**src/rtl/div_pkg.sv**
```systemverilog
// Shared definitions for the sequential restoring divider.
// Optional build macro: SIGNED_DIV_EN (two's complement operands, adds a FIXUP state).
package div_pkg;

  // FSM encoding; FIXUP is only reachable when SIGNED_DIV_EN is defined.
  localparam logic [1:0] IDLE  = 2'd0;
  localparam logic [1:0] RUN   = 2'd1;
  localparam logic [1:0] FIXUP = 2'd2;
  localparam logic [1:0] DONE  = 2'd3;

  // Wide all-ones pattern; users slice it down to their operand width.
  localparam logic [63:0] DIV_ALL_ONES = '1;

  // Step counter width: it must be able to hold the value w.
  function automatic int unsigned cnt_width(input int unsigned w);
    return $clog2(w + 1);
  endfunction

endpackage

```
**src/rtl/nbit_addsub.sv**
```systemverilog
// Ripple-carry adder/subtractor: s = a + b (sub=0) or a - b (sub=1).
module nbit_addsub #(
  parameter int WIDTH = 5
) (
  input  logic [WIDTH-1:0] a,
  input  logic [WIDTH-1:0] b,
  input  logic             sub,
  output logic [WIDTH-1:0] s,
  output logic             cout
);

  logic [WIDTH:0] c;
  logic           bx;

  // Bit-serial carry chain; b is inverted and the carry-in set for subtraction.
  always_comb begin
    c    = '0;
    s    = '0;
    bx   = 1'b0;
    c[0] = sub;
    for (int i = 0; i < WIDTH; i++) begin
      bx       = b[i] ^ sub;
      s[i]     = a[i] ^ bx ^ c[i];
      c[i+1]   = (a[i] & bx) | (c[i] & (a[i] ^ bx));
    end
  end

  assign cout = c[WIDTH];

endmodule

```
**src/rtl/seq_restoring_divider.sv**
```systemverilog
// Multi-cycle restoring divider with start/busy/done handshake.
// One shift-and-trial-subtract step per cycle through a shared add/sub unit.
// Optional build macro: SIGNED_DIV_EN (signed operands, one extra FIXUP cycle).
module seq_restoring_divider
  import div_pkg::*;
#(
  parameter int WIDTH = 4
) (
  input  logic             clk,
  input  logic             rst_n,
  input  logic             start,
  input  logic [WIDTH-1:0] dividend,
  input  logic [WIDTH-1:0] divisor,
  output logic             busy,
  output logic             done,
  output logic [WIDTH-1:0] quotient,
  output logic [WIDTH-1:0] remainder,
  output logic             div_by_zero
);

  localparam int unsigned CW = cnt_width(WIDTH);

  logic [1:0]       state_q, state_d;
  logic [CW-1:0]    count_q, count_d;
  logic [WIDTH-1:0] r_q, r_d;
  logic [WIDTH-1:0] q_q, q_d;
  logic [WIDTH-1:0] d_q, d_d;
  logic [WIDTH-1:0] quot_q, quot_d;
  logic [WIDTH-1:0] rem_q, rem_d;
  logic             dbz_q, dbz_d;
`ifdef SIGNED_DIV_EN
  logic             neg_q_q, neg_q_d;
  logic             neg_r_q, neg_r_d;
`endif

  logic [WIDTH-1:0] rs;
  logic [WIDTH:0]   as_a, as_b, sum;
  logic             cout;
  logic             trial_ok;
  logic [WIDTH-1:0] r_step, q_step;

`ifdef SIGNED_DIV_EN
  function automatic logic [WIDTH-1:0] abs_val(input logic [WIDTH-1:0] v);
    return v[WIDTH-1] ? (~v + WIDTH'(1)) : v;
  endfunction
`endif

  nbit_addsub #(
    .WIDTH(WIDTH + 1)
  ) u_addsub (
    .a   (as_a),
    .b   (as_b),
    .sub (1'b1),
    .s   (sum),
    .cout(cout)
  );

  // Add/sub operand select and the single restoring step.
  always_comb begin
    rs   = {r_q[WIDTH-2:0], q_q[WIDTH-1]};
    as_a = {1'b0, rs};
    as_b = {1'b0, d_q};
`ifdef SIGNED_DIV_EN
    // FIXUP reuses the unit as a negator: 0 - quotient.
    if (state_q == FIXUP) begin
      as_a = '0;
      as_b = {1'b0, q_q};
    end
`endif
    // Borrow shows up as MSB set and carry clear; require both for a good trial.
    trial_ok = cout & ~sum[WIDTH];
    r_step   = trial_ok ? sum[WIDTH-1:0] : rs;
    q_step   = {q_q[WIDTH-2:0], trial_ok};
  end

  // Next-state logic for FSM, datapath registers and result registers.
  always_comb begin
    state_d = state_q;
    count_d = count_q;
    r_d     = r_q;
    q_d     = q_q;
    d_d     = d_q;
    quot_d  = quot_q;
    rem_d   = rem_q;
    dbz_d   = dbz_q;
`ifdef SIGNED_DIV_EN
    neg_q_d = neg_q_q;
    neg_r_d = neg_r_q;
`endif
    case (state_q)
      IDLE, DONE: begin
        if (start) begin
          count_d = '0;
          r_d     = '0;
          dbz_d   = 1'b0;
`ifdef SIGNED_DIV_EN
          q_d     = abs_val(dividend);
          d_d     = abs_val(divisor);
          neg_q_d = dividend[WIDTH-1] ^ divisor[WIDTH-1];
          neg_r_d = dividend[WIDTH-1];
`else
          q_d     = dividend;
          d_d     = divisor;
`endif
          if (divisor == '0) begin
            state_d = DONE;
            quot_d  = DIV_ALL_ONES[WIDTH-1:0];
            rem_d   = dividend;
            dbz_d   = 1'b1;
          end else begin
            state_d = RUN;
          end
        end else begin
          state_d = IDLE;
        end
      end
      RUN: begin
        r_d     = r_step;
        q_d     = q_step;
        count_d = count_q + CW'(1);
        if (count_q == CW'(WIDTH - 1)) begin
`ifdef SIGNED_DIV_EN
          state_d = FIXUP;
`else
          state_d = DONE;
          quot_d  = q_step;
          rem_d   = r_step;
`endif
        end
      end
`ifdef SIGNED_DIV_EN
      FIXUP: begin
        state_d = DONE;
        quot_d  = neg_q_q ? sum[WIDTH-1:0] : q_q;
        rem_d   = neg_r_q ? (~r_q + WIDTH'(1)) : r_q;
      end
`endif
      default: state_d = IDLE;
    endcase
  end

  // State registers; asynchronous reset aborts any operation in flight.
  always_ff @(posedge clk or negedge rst_n) begin
    if (!rst_n) begin
      state_q <= IDLE;
      count_q <= '0;
      r_q     <= '0;
      q_q     <= '0;
      d_q     <= '0;
      quot_q  <= '0;
      rem_q   <= '0;
      dbz_q   <= 1'b0;
`ifdef SIGNED_DIV_EN
      neg_q_q <= 1'b0;
      neg_r_q <= 1'b0;
`endif
    end else begin
      state_q <= state_d;
      count_q <= count_d;
      r_q     <= r_d;
      q_q     <= q_d;
      d_q     <= d_d;
      quot_q  <= quot_d;
      rem_q   <= rem_d;
      dbz_q   <= dbz_d;
`ifdef SIGNED_DIV_EN
      neg_q_q <= neg_q_d;
      neg_r_q <= neg_r_d;
`endif
    end
  end

  assign busy        = (state_q == RUN) || (state_q == FIXUP);
  assign done        = (state_q == DONE);
  assign quotient    = quot_q;
  assign remainder   = rem_q;
  assign div_by_zero = dbz_q;

endmodule

```
**config.mk**
```make
export PLATFORM = asap7
export DESIGN_NAME = seq_restoring_divider
export DESIGN_NICKNAME = d
export VERILOG_FILES = /design/src/rtl/div_pkg.sv /design/src/rtl/nbit_addsub.sv /design/src/rtl/seq_restoring_divider.sv
export SDC_FILE = /design/constraint.sdc
export NUM_CORES = 1
export LEC_CHECK = 0
export BUFFER_PORTS_ARGS = -buffer_cell BUFx2_ASAP7_75t_R
export CORE_AREA = 1 1 6.7 11.1
export CORNER = TC
export DETAILED_ROUTE_END_ITERATION = 7
export DIE_AREA = 0 0 7.7 12.1
export HOLD_SLACK_MARGIN = 10.0
export PLACE_DENSITY = 0.52
export SYNTH_ARGS = -nofsm -noshare
export SYNTH_HDL_FRONTEND = slang
export SYNTH_SLANG_ARGS = --single-unit
```
**constraint.sdc**
```tcl
# times in ps, capacitances in fF
create_clock -name clk -period 889 [get_ports clk]
set_input_delay 177.8 -clock clk [delete_from_list [all_inputs] [get_ports clk]]
set_output_delay 177.8 -clock clk [all_outputs]
set_load 2 [all_outputs]
```
==> results of run 1 <==
==> area by class of cell <==
| class | count | area share [%] |
|---|---|---|
| clock buffer | 4 | 1.77 |
| inverter | 28 | 5.32 |
| tap | 74 | 9.05 |
| multi-input combinational | 72 | 33.1 |
| tie | 25 | 4.59 |
| timing repair buffer | 21 | 6.42 |
| sequential | 25 | 39.8 |
==> logic make-up after synthesis <==
logic type      after synthesis  share of synthesized area, %
xor+xnor                      2                          1.68
compound gates               32                          19.9
other cells                   1                         0.229
fa+ha+maj                     5                          4.20
simple gates                 33                          15.5
flops                        25                          49.6
buf+inv                      33                          8.92
==> layout by cell type, fill, tap and decap left out <==
cell type and count:
MAJx2 3, XOR2x2 1, TIEHIx1 25, OR5x1 1
BUFx2 24, AND3x1 10, OA33x2 3, BUFx10 1
OR4x1 1, FAx1 2, AO21x1 9, NAND2x1 4
XNOR2x2 1, NOR2x1 7, AOI221x1 1, OA211x2 4
DFFASRHQNx1 25, OR3x1 4, INVx1 27, AOI22x1 4
AO22x1 3, AND4x1 2, OAI21x1 1, AO221x1 1
INVx4 1, AOI21x1 4, AND2x2 4, OA21x2 2
==> per-layer routing <==
metal | GRT usage (%) | vias up | wire length, µm
M1 | - | 499 | -
M2 | 10.4 | 750 | 137
M7 | 0 | - | 0
M6 | 0 | 0 | 0
M5 | 1.82 | 0 | 13
M3 | 13.2 | 63 | 236
M4 | 1.21 | 15 | 21
==> critical path: cells and delay by family, from the launching register on <==
kind	cells	cell delay [ps]
flops	1	96
buf+inv	2	33
xor+xnor	1	61
==> path summary, 6_finish.rpt <==
kind / endpoint / slack [ps] / cells past startpoint
worst max-delay path: busy / 467 / 3
worst min-delay path: remainder[3] / 55 / 1
worst max register to register: remainder[2] / 580 / 4
worst min register to register: remainder[3] / 55 / 1
max in group asynchronous: count_q[0] / 725 / 1
min in group asynchronous: state_q[1] / 136 / 1
==> registers in the layout, summed over array words and instances (netlist names) <==
| register | count |
|---|---|
| d_q | 4 |
| quotient | 4 |
| div_by_zero | 1 |
| remainder | 4 |
| count_q | 3 |
| q_q | 4 |
| r_q | 3 |
| state_q | 2 |
==> synth_stat cells, drive strengths merged, types with 2 or more instances <==
cell	count	area share, %
AND2	4	1.8
AND3	10	4.6
AND4	2	1.1
AO21	9	4.1
AO22	3	2.1
AOI21	4	2.4
AOI22	4	3.1
BUF	5	2.3
DFFASRHQN	25	50
FA	2	2.1
INV	28	6.6
MAJ	3	2.1
NAND2	4	1.8
NOR2	7	3.2
OA21	2	1.1
OA211	4	2.4
OA33	3	2.3
OR3	4	1.8
==> through the flow <==
step	total power [mW]	hold slack, ps	utilization (%)	std cells
2_1_floorplan	0.177	56.1	-	155
3_3_place_gp	0.196	58.3	41.3	245
3_5_place_dp	0.197	58.4	41.3	245
4_1_cts	0.215	55.8	42.1	249
5_1_grt	0.223	57.8	42.1	249
6_report	0.214	55.0	42.1	249
==> power breakdown <==
group,switching (mW),internal (mW)
logic,0.0638,0.0561
registers,0.0161,0.0592
clock network,0.0104,0.00822
total,0.0904,0.123
==> flow_summary_export.csv, run 1 <==
group,metric,value,unit
outcome,status,"complete, no violations",
clock_network,cts_tree,"done",
drt,detail_route.wirelength,409,µm
drt,dr.pass1.iters,3,
worst_setup_path,worstPathRequired,711,ps
global_route,grtUsageTotal,5.59,%
final_layout,antenna_cells,0,
clock_network,cts-root-buf,"BUFx2",
die,core,56.6,µm²
timing,slew_headroom,64.4,%
global_route,grt_max_degree,26,
final_layout,area_growth,24.7,%
timing,fin_crit_sh,47.5,%
worst_setup_path,arrival,245,ps
job,drv_cap,0,
timing,setup_tns,0,ps
final_layout,drive_above_1_share,25.1,%
final_layout,seq_area,9.48,µm²
final_layout,multi_input_area,7.89,µm²
timing,setup_viol,0,
power,p_leak,13.8,nW
worst_hold_path,hold_path_startpoint,"remainder[3]",
final_layout,nets,189,
power,powerDensity,8970,nW/µm²
timing,skew,5.49,ps
placed_design,portBuffers,21,
placed_design,dp_slack,526,ps
yosys,ys_ff_latch,25,
placed_design,gp_congestion,0.511,
clock_network,cts_setup_buffers,0,
yosys,yosys.cell_types.count,28,
global_route,grt_pass1_vias,1316,
timing,tightest_slew,114,ps
clock_network,cts_sinks,25,
timing,rsz0062_at_grt,"no",
die,ios,22,
drt,drc,0,
yosys,postSynthAreaPerCell,0.146,µm²
die,die_x,7.70,µm
yosys,netlist_area,19.1,µm²
clock_network,cts_max_level,1,
final_layout,fillers,314,
worst_setup_path,end_kind,"output port",
die,die_area,93.2,µm²
drt,vias_per_cell,5.33,
placed_design,placedInstanceArea,23.4,µm²
global_route,overflow,0,
clock_network,clk_latency,52,ps
clock_network,clk_pin_slew_worst_paths,45,ps
drt,drt_iter0_drc,52,
worst_setup_path,startpoint,"state_q[1]",
worst_hold_path,hold_path.class,"register to register",
worst_setup_path,crit_fanout,9,
worst_setup_path,r2r_start,"state_q[1]",
clock_network,ctsResizeCount,0,
yosys,synthArstFlopShare,100,%
die,initial_core_util,33.7,%
timing,fin_ws,467,ps
drt,vias,1327,
timing,hold_viol,0,
timing,fmax,2370,MHz
drt,wl_per_cell,1.64,µm
yosys,yosysWarnings,1,
die,dieHeight,12.1,µm
global_route,grt_first_pass_wirelength,656,µm
worst_setup_path,critical_path.slowest_cell,"DFFASRHQNx1",
timing,period_minus_slack,422,ps
final_layout,final_cell_area,23.8,µm²
yosys,syn_inst,131,
die,rows,37,
placed_design,dpl.hpwl,324,µm
worst_setup_path,critPathLaunchType,"register",
drt,ant_nets,0,
clock_network,cts_made_buffers,3,
worst_setup_path,path_cells,"XNOR2x2 -> INVx4 -> BUFx2",
worst_setup_path,slowest_delay,96,ps
yosys,yosysSeqAreaShare,49.6,%
worst_setup_path,crit_type,"register to output port",
timing,report.final.slew_viol_count,0,
clock_network,holdBufCountCts,0,
power,ir_drop,0.00327,V
yosys,synthFlopType,"DFFASRHQNx1",
clock_network,cts.path.max_buffers,2,
Power figures use the tool's default switching activity.
==> run 2, diff against run 1 <==
==> constraint.sdc (replaced) <==
# times in ps, capacitances in fF
create_clock -name clk -period 435 [get_ports clk]
set_input_delay 87 -clock clk [delete_from_list [all_inputs] [get_ports clk]]
set_output_delay 87 -clock clk [all_outputs]
set_load 2 [all_outputs]
==> flow_summary_export.csv, run 2 (same netlist as run 1, synthesis figures left out) <==
group,metric,value,unit
die,rows,37,
drt,vias_per_cell,5.28,
clock_network,cts_sinks,25,
final_layout,final_cell_area,23.7,µm²
timing,skew,5.37,ps
power,p_leak,13.6,nW
clock_network,clk_pin_slew_worst_paths,41,ps
power,ir_drop,0.00646,V
timing,setup_tns,0,ps
placed_design,portBuffers,21,
drt,vias,1314,
global_route,grtUsageTotal,5.61,%
placed_design,dpl.hpwl,329,µm
worst_setup_path,reg2reg_slack,124,ps
global_route,grt_first_pass_wirelength,656,µm
drt,detail_route.wirelength,415,µm
worst_setup_path,r2r_start,"q_q[3]",
worst_setup_path,startpoint,"state_q[1]",
clock_network,cts.path.max_buffers,2,
clock_network,cts_max_level,1,
worst_setup_path,critPathLaunchType,"register",
drt,dr.pass1.iters,3,
worst_setup_path,cp.buffers_inverters,2,
worst_hold_path,hold_path.class,"input pin to asynchronous set/reset pin",
die,die_x,7.70,µm
die,dieHeight,12.1,µm
final_layout,final_cell_mix,"27 x INVx1, 25 x BUFx2, 25 x DFFASRHQNx1, 25 x TIEHIx1, 10 x AND3x1",
final_layout,area_growth,24.0,%
power,p_seq_share,35.9,%
worst_setup_path,critical_path.slowest_cell,"DFFASRHQNx1",
timing,fin_crit_sh,75.4,%
job,drv_cap,0,
power,sw_frac_of_total,43.0,%
drt,drt_iter0_drc,50,
timing,tightest_slew,113,ps
die,core,56.6,µm²
clock_network,clk_latency,50,ps
power,power_frac_clock,6.9,%
placed_design,dp.cells,245,
worst_setup_path,worstPathRequired,348,ps
die,initial_core_util,33.7,%
global_route,busiest_layer,"M3",
worst_setup_path,cp_top_family,"flip-flops",
power,p_int,245,µW
power,powerDensity,18100,nW/µm²
worst_setup_path,path_cells,"XNOR2x2 -> INVx4 -> BUFx2",
clock_network,holdBufCountCts,0,
timing,hold_viol,0,
clock_network,cts_setup_buffers,0,
timing,rsz0062_at_grt,"no",
worst_setup_path,crit_fanout,9,
drt,ant_nets,0,
die,ios,22,
timing,setup_viol,0,
placed_design,placedInstanceArea,23.4,µm²
drt,wl_per_cell,1.67,µm
worst_setup_path,reg2regPathDepth,7,
final_layout,nets,189,
clock_network,cts_tree,"done",
global_route,use_m2,10.6,%
final_layout,drive_above_1_share,25.1,%
global_route,m4_usage,1.16,%
clock_network,cts_made_buffers,3,
global_route,grt_pass1_vias,1294,
final_layout,antenna_cells,0,
placed_design,gp_congestion,0.506,
die,die_area,93.2,µm²
power,combPwrFrac,57.2,%
global_route,grt_max_degree,26,
timing,period_minus_slack,328,ps
timing,fmax,3050,MHz
final_layout,utilization,41.9,%
worst_setup_path,crit_type,"register to output port",
global_route,use_m3,13.1,%
timing,slew_headroom,64.8,%
outcome,status,"complete, no violations",
clock_network,cts-root-buf,"BUFx2",
worst_setup_path,end_kind,"output port",
worst_setup_path,crit_cells,3,
power,power.net_switching,185,µW
worst_setup_path,slowest_delay,96,ps
final_layout,fillers,281,
clock_network,ctsResizeCount,0,
timing,report.final.slew_viol_count,0,
drt,drc,0,
final_layout,stdcell_count,249,
final_layout,layout_commonest_cell,"INVx1",
global_route,overflow,0,
worst_setup_path,arrival,241,ps
power,p_total,430,µW
run 2: cell count changes in the layout (fill, tap and decap cells not counted):
cell,previous run,this run
BUFx10,1,0
BUFx2,24,25
run 2: worst paths after layout:
check                                     to
worst max register to register  remainder[0]
worst min-delay path             quotient[2]
max in group asynchronous         state_q[1]
min in group clk                      d_q[2]
worst max-delay path                    busy
worst min register to register  remainder[3]
run 2: power by group through the flow:
stage / clock network [mW] / registers, mW / logic [mW]
final: 0.0298 / 0.154 / 0.246
after global routing: 0.0326 / 0.157 / 0.257
after CTS: 0.0302 / 0.155 / 0.247
after detailed placement: 0 / 0.157 / 0.246
after global placement: 0 / 0.156 / 0.245
after floorplan: 0 / 0.150 / 0.212
run 2: layout make-up:
type                    instances  area (µm²)  area share, %
clock buffers                   4       0.292           1.23
inverters                      28        1.27           5.35
multi-input cells              72        7.89           33.3
flip-flops and latches         25        9.48           40.0
well taps                      74        2.16           9.10
tie cells                      25        1.09           4.61
repair buffers                 21        1.53           6.46
run 2: routing by layer:
layer  wire length [µm]  vias to the layer above
M7                    0                        -
M6                    0                        0
M5                   13                        0
M4                   15                       12
M3                  242                       51
M2                  144                      752
M1                    -                      499
run 2: metrics by stage:
stage | worst slack, ps | hold WS [ps]
2_1_floorplan | 143 | 56.1
3_3_place_gp | 130 | 58.2
3_5_place_dp | 124 | 58.7
4_1_cts | 107 | 46.8
5_1_grt | 99.7 | 46.1
6_report | 107 | 46.4
==> run 3, diff against run 2 <==
--- a/config.mk
+++ b/config.mk
@@ -11,7 +11,7 @@
 export DETAILED_ROUTE_END_ITERATION = 7
 export DIE_AREA = 0 0 7.7 12.1
 export HOLD_SLACK_MARGIN = 10.0
-export PLACE_DENSITY = 0.52
+export PLACE_DENSITY = 0.54
 export SYNTH_ARGS = -nofsm -noshare
 export SYNTH_HDL_FRONTEND = slang
 export SYNTH_SLANG_ARGS = --single-unit
==> constraint.sdc (replaced) <==
# times in ps, capacitances in fF
create_clock -name clk -period 270 [get_ports clk]
set_input_delay 54 -clock clk [delete_from_list [all_inputs] [get_ports clk]]
set_output_delay 54 -clock clk [all_outputs]
set_load 2 [all_outputs]
==> flow_summary_export.csv, run 3 (same netlist as run 1, synthesis figures left out) <==
group,metric,value,unit
clock_network,cts_sinks,25,
placed_design,gp_congestion,0.522,
drt,wl_per_cell,1.63,µm
final_layout,antenna_cells,0,
clock_network,cts_max_level,1,
worst_setup_path,crit_type,"register to register",
drt,vias,1427,
clock_network,cts_made_buffers,3,
worst_setup_path,cp_top_family,"flip-flops",
timing,report.final.slew_viol_count,0,
worst_setup_path,path_cells,"INVx1 -> AND2x2 -> FAx1 -> FAx1 -> XOR2x2 -> AND4x1 -> AOI221x1 -> AOI21x1",
timing,fmax,3350,MHz
timing,skew,4.70,ps
timing,setup_viol,7,
clock_network,clk_latency,51,ps
clock_network,cts.path.max_buffers,2,
final_layout,final_cell_mix,"27 x INVx1, 25 x DFFASRHQNx1, 25 x TIEHIx1, 24 x BUFx2, 13 x BUFx3",
timing,slew_headroom,64.3,%
worst_setup_path,end_kind,"register",
placed_design,dp_slack,-27.9,ps
clock_network,holdBufCountCts,0,
worst_setup_path,critical_path.slowest_cell,"DFFASRHQNx1",
drt,drc,0,
final_layout,layout_commonest_cell,"INVx1",
power,p_total,756,µW
die,die_area,93.2,µm²
drt,dr.pass1.iters,4,
timing,period_minus_slack,298,ps
placed_design,dp.cells,254,
drt,ant_nets,0,
die,ios,22,
die,dieHeight,12.1,µm
clock_network,cts_tree,"done",
global_route,grtUsageTotal,5.76,%
final_layout,fillers,323,
global_route,grt_first_pass_wirelength,670,µm
timing,fin_crit_sh,110,%
worst_setup_path,arrival,334,ps
final_layout,area_growth,30.7,%
drt,vias_per_cell,5.45,
job,drv_cap,0,
worst_setup_path,worstPathRequired,306,ps
die,die_x,7.70,µm
power,ir_drop,0.0103,V
timing,setup_tns,-145,ps
global_route,grt_pass1_vias,1363,
power,p_leak,15.6,nW
drt,drt_iter0_drc,28,
final_layout,drive_above_1_share,30.3,%
placed_design,portBuffers,21,
placed_design,dpl.hpwl,340,µm
clock_network,clk_pin_slew_worst_paths,46,ps
worst_setup_path,slowest_delay,69,ps
outcome,status,"finished with violations",
timing,fin_ws,-28.1,ps
worst_setup_path,cp.buffers_inverters,1,
power,powerDensity,30300,nW/µm²
worst_setup_path,crit_top_cell,"FAx1",
timing,tightest_slew,114,ps
final_layout,stdcell_count,262,
clock_network,cts-root-buf,"BUFx2",
timing,hold_viol,0,
outcome,violations,"negative setup slack",
worst_setup_path,critPathLaunchType,"register",
worst_setup_path,crit_fanout,3,
die,rows,37,
worst_hold_path,hold_path.class,"input pin to asynchronous set/reset pin",
timing,rsz0062_at_grt,"yes",
final_layout,nets,202,
clock_network,ctsResizeCount,0,
die,initial_core_util,33.7,%
drt,detail_route.wirelength,428,µm
global_route,overflow,0,
global_route,grt_max_degree,26,
die,core,56.6,µm²
==> run 3: power by group <==
group	switching [mW]	leakage (nW)	total (mW)	internal, mW
registers	0.0449	4.50	0.240	0.195
clock network	0.0341	0.512	0.0612	0.0271
logic	0.230	10.6	0.455	0.224
total	0.309	15.6	0.756	0.446
==> run 3: final cells by class <==
type	instances	area, µm²	share of cell area, %
multi-input cells	72	7.89	31.6
clock buffers	4	0.423	1.69
well taps	74	2.16	8.64
inverters	28	1.27	5.08
repair buffers	34	2.67	10.7
flip-flops and latches	25	9.48	37.9
tie cells	25	1.09	4.38
==> run 3: path summary, 6_finish.rpt <==
check | from | endpoint | slack [ps] | cells after the start
max | d_q[0] | remainder[3] | -28 | 8
min | rst_n | quotient[3] | 12 | 1
max reg2reg | d_q[0] | remainder[3] | -28 | 8
min reg2reg | remainder[3] | remainder[3] | 57 | 1
max in group asynchronous | rst_n | d_q[1] | 229 | 1
min in group clk | divisor[2] | d_q[2] | 20 | 2
==> run 3: metrics by stage <==
step / instance area [µm²] / util (%) / hold slack, ps
floorplan: 20.2 / - / 32.8
global placement: 24.2 / 42.7 / 58.6
detailed placement: 24.2 / 42.7 / 59.6
CTS: 24.7 / 43.6 / 12.9
global route: 25.0 / 44.1 / 11.9
finish: 25.0 / 44.1 / 11.9
==> run 3: layer usage <==
| metal | track usage [%] | up-vias | wire, µm |
|---|---|---|---|
| M1 | - | 525 | - |
| M2 | 11.1 | 802 | 133 |
| M3 | 13.6 | 83 | 251 |
| M4 | 1.25 | 17 | 30 |
| M5 | 1.52 | 0 | 12 |
| M6 | 0 | 0 | 0 |
| M7 | 0 | - | 0 |
==> run 3: what timing repair did <==
action | in CTS | in global routing
pin swaps | 5 | 2
setup buffers | 1 | 3
endpoints found under the setup margin | 7 | 9
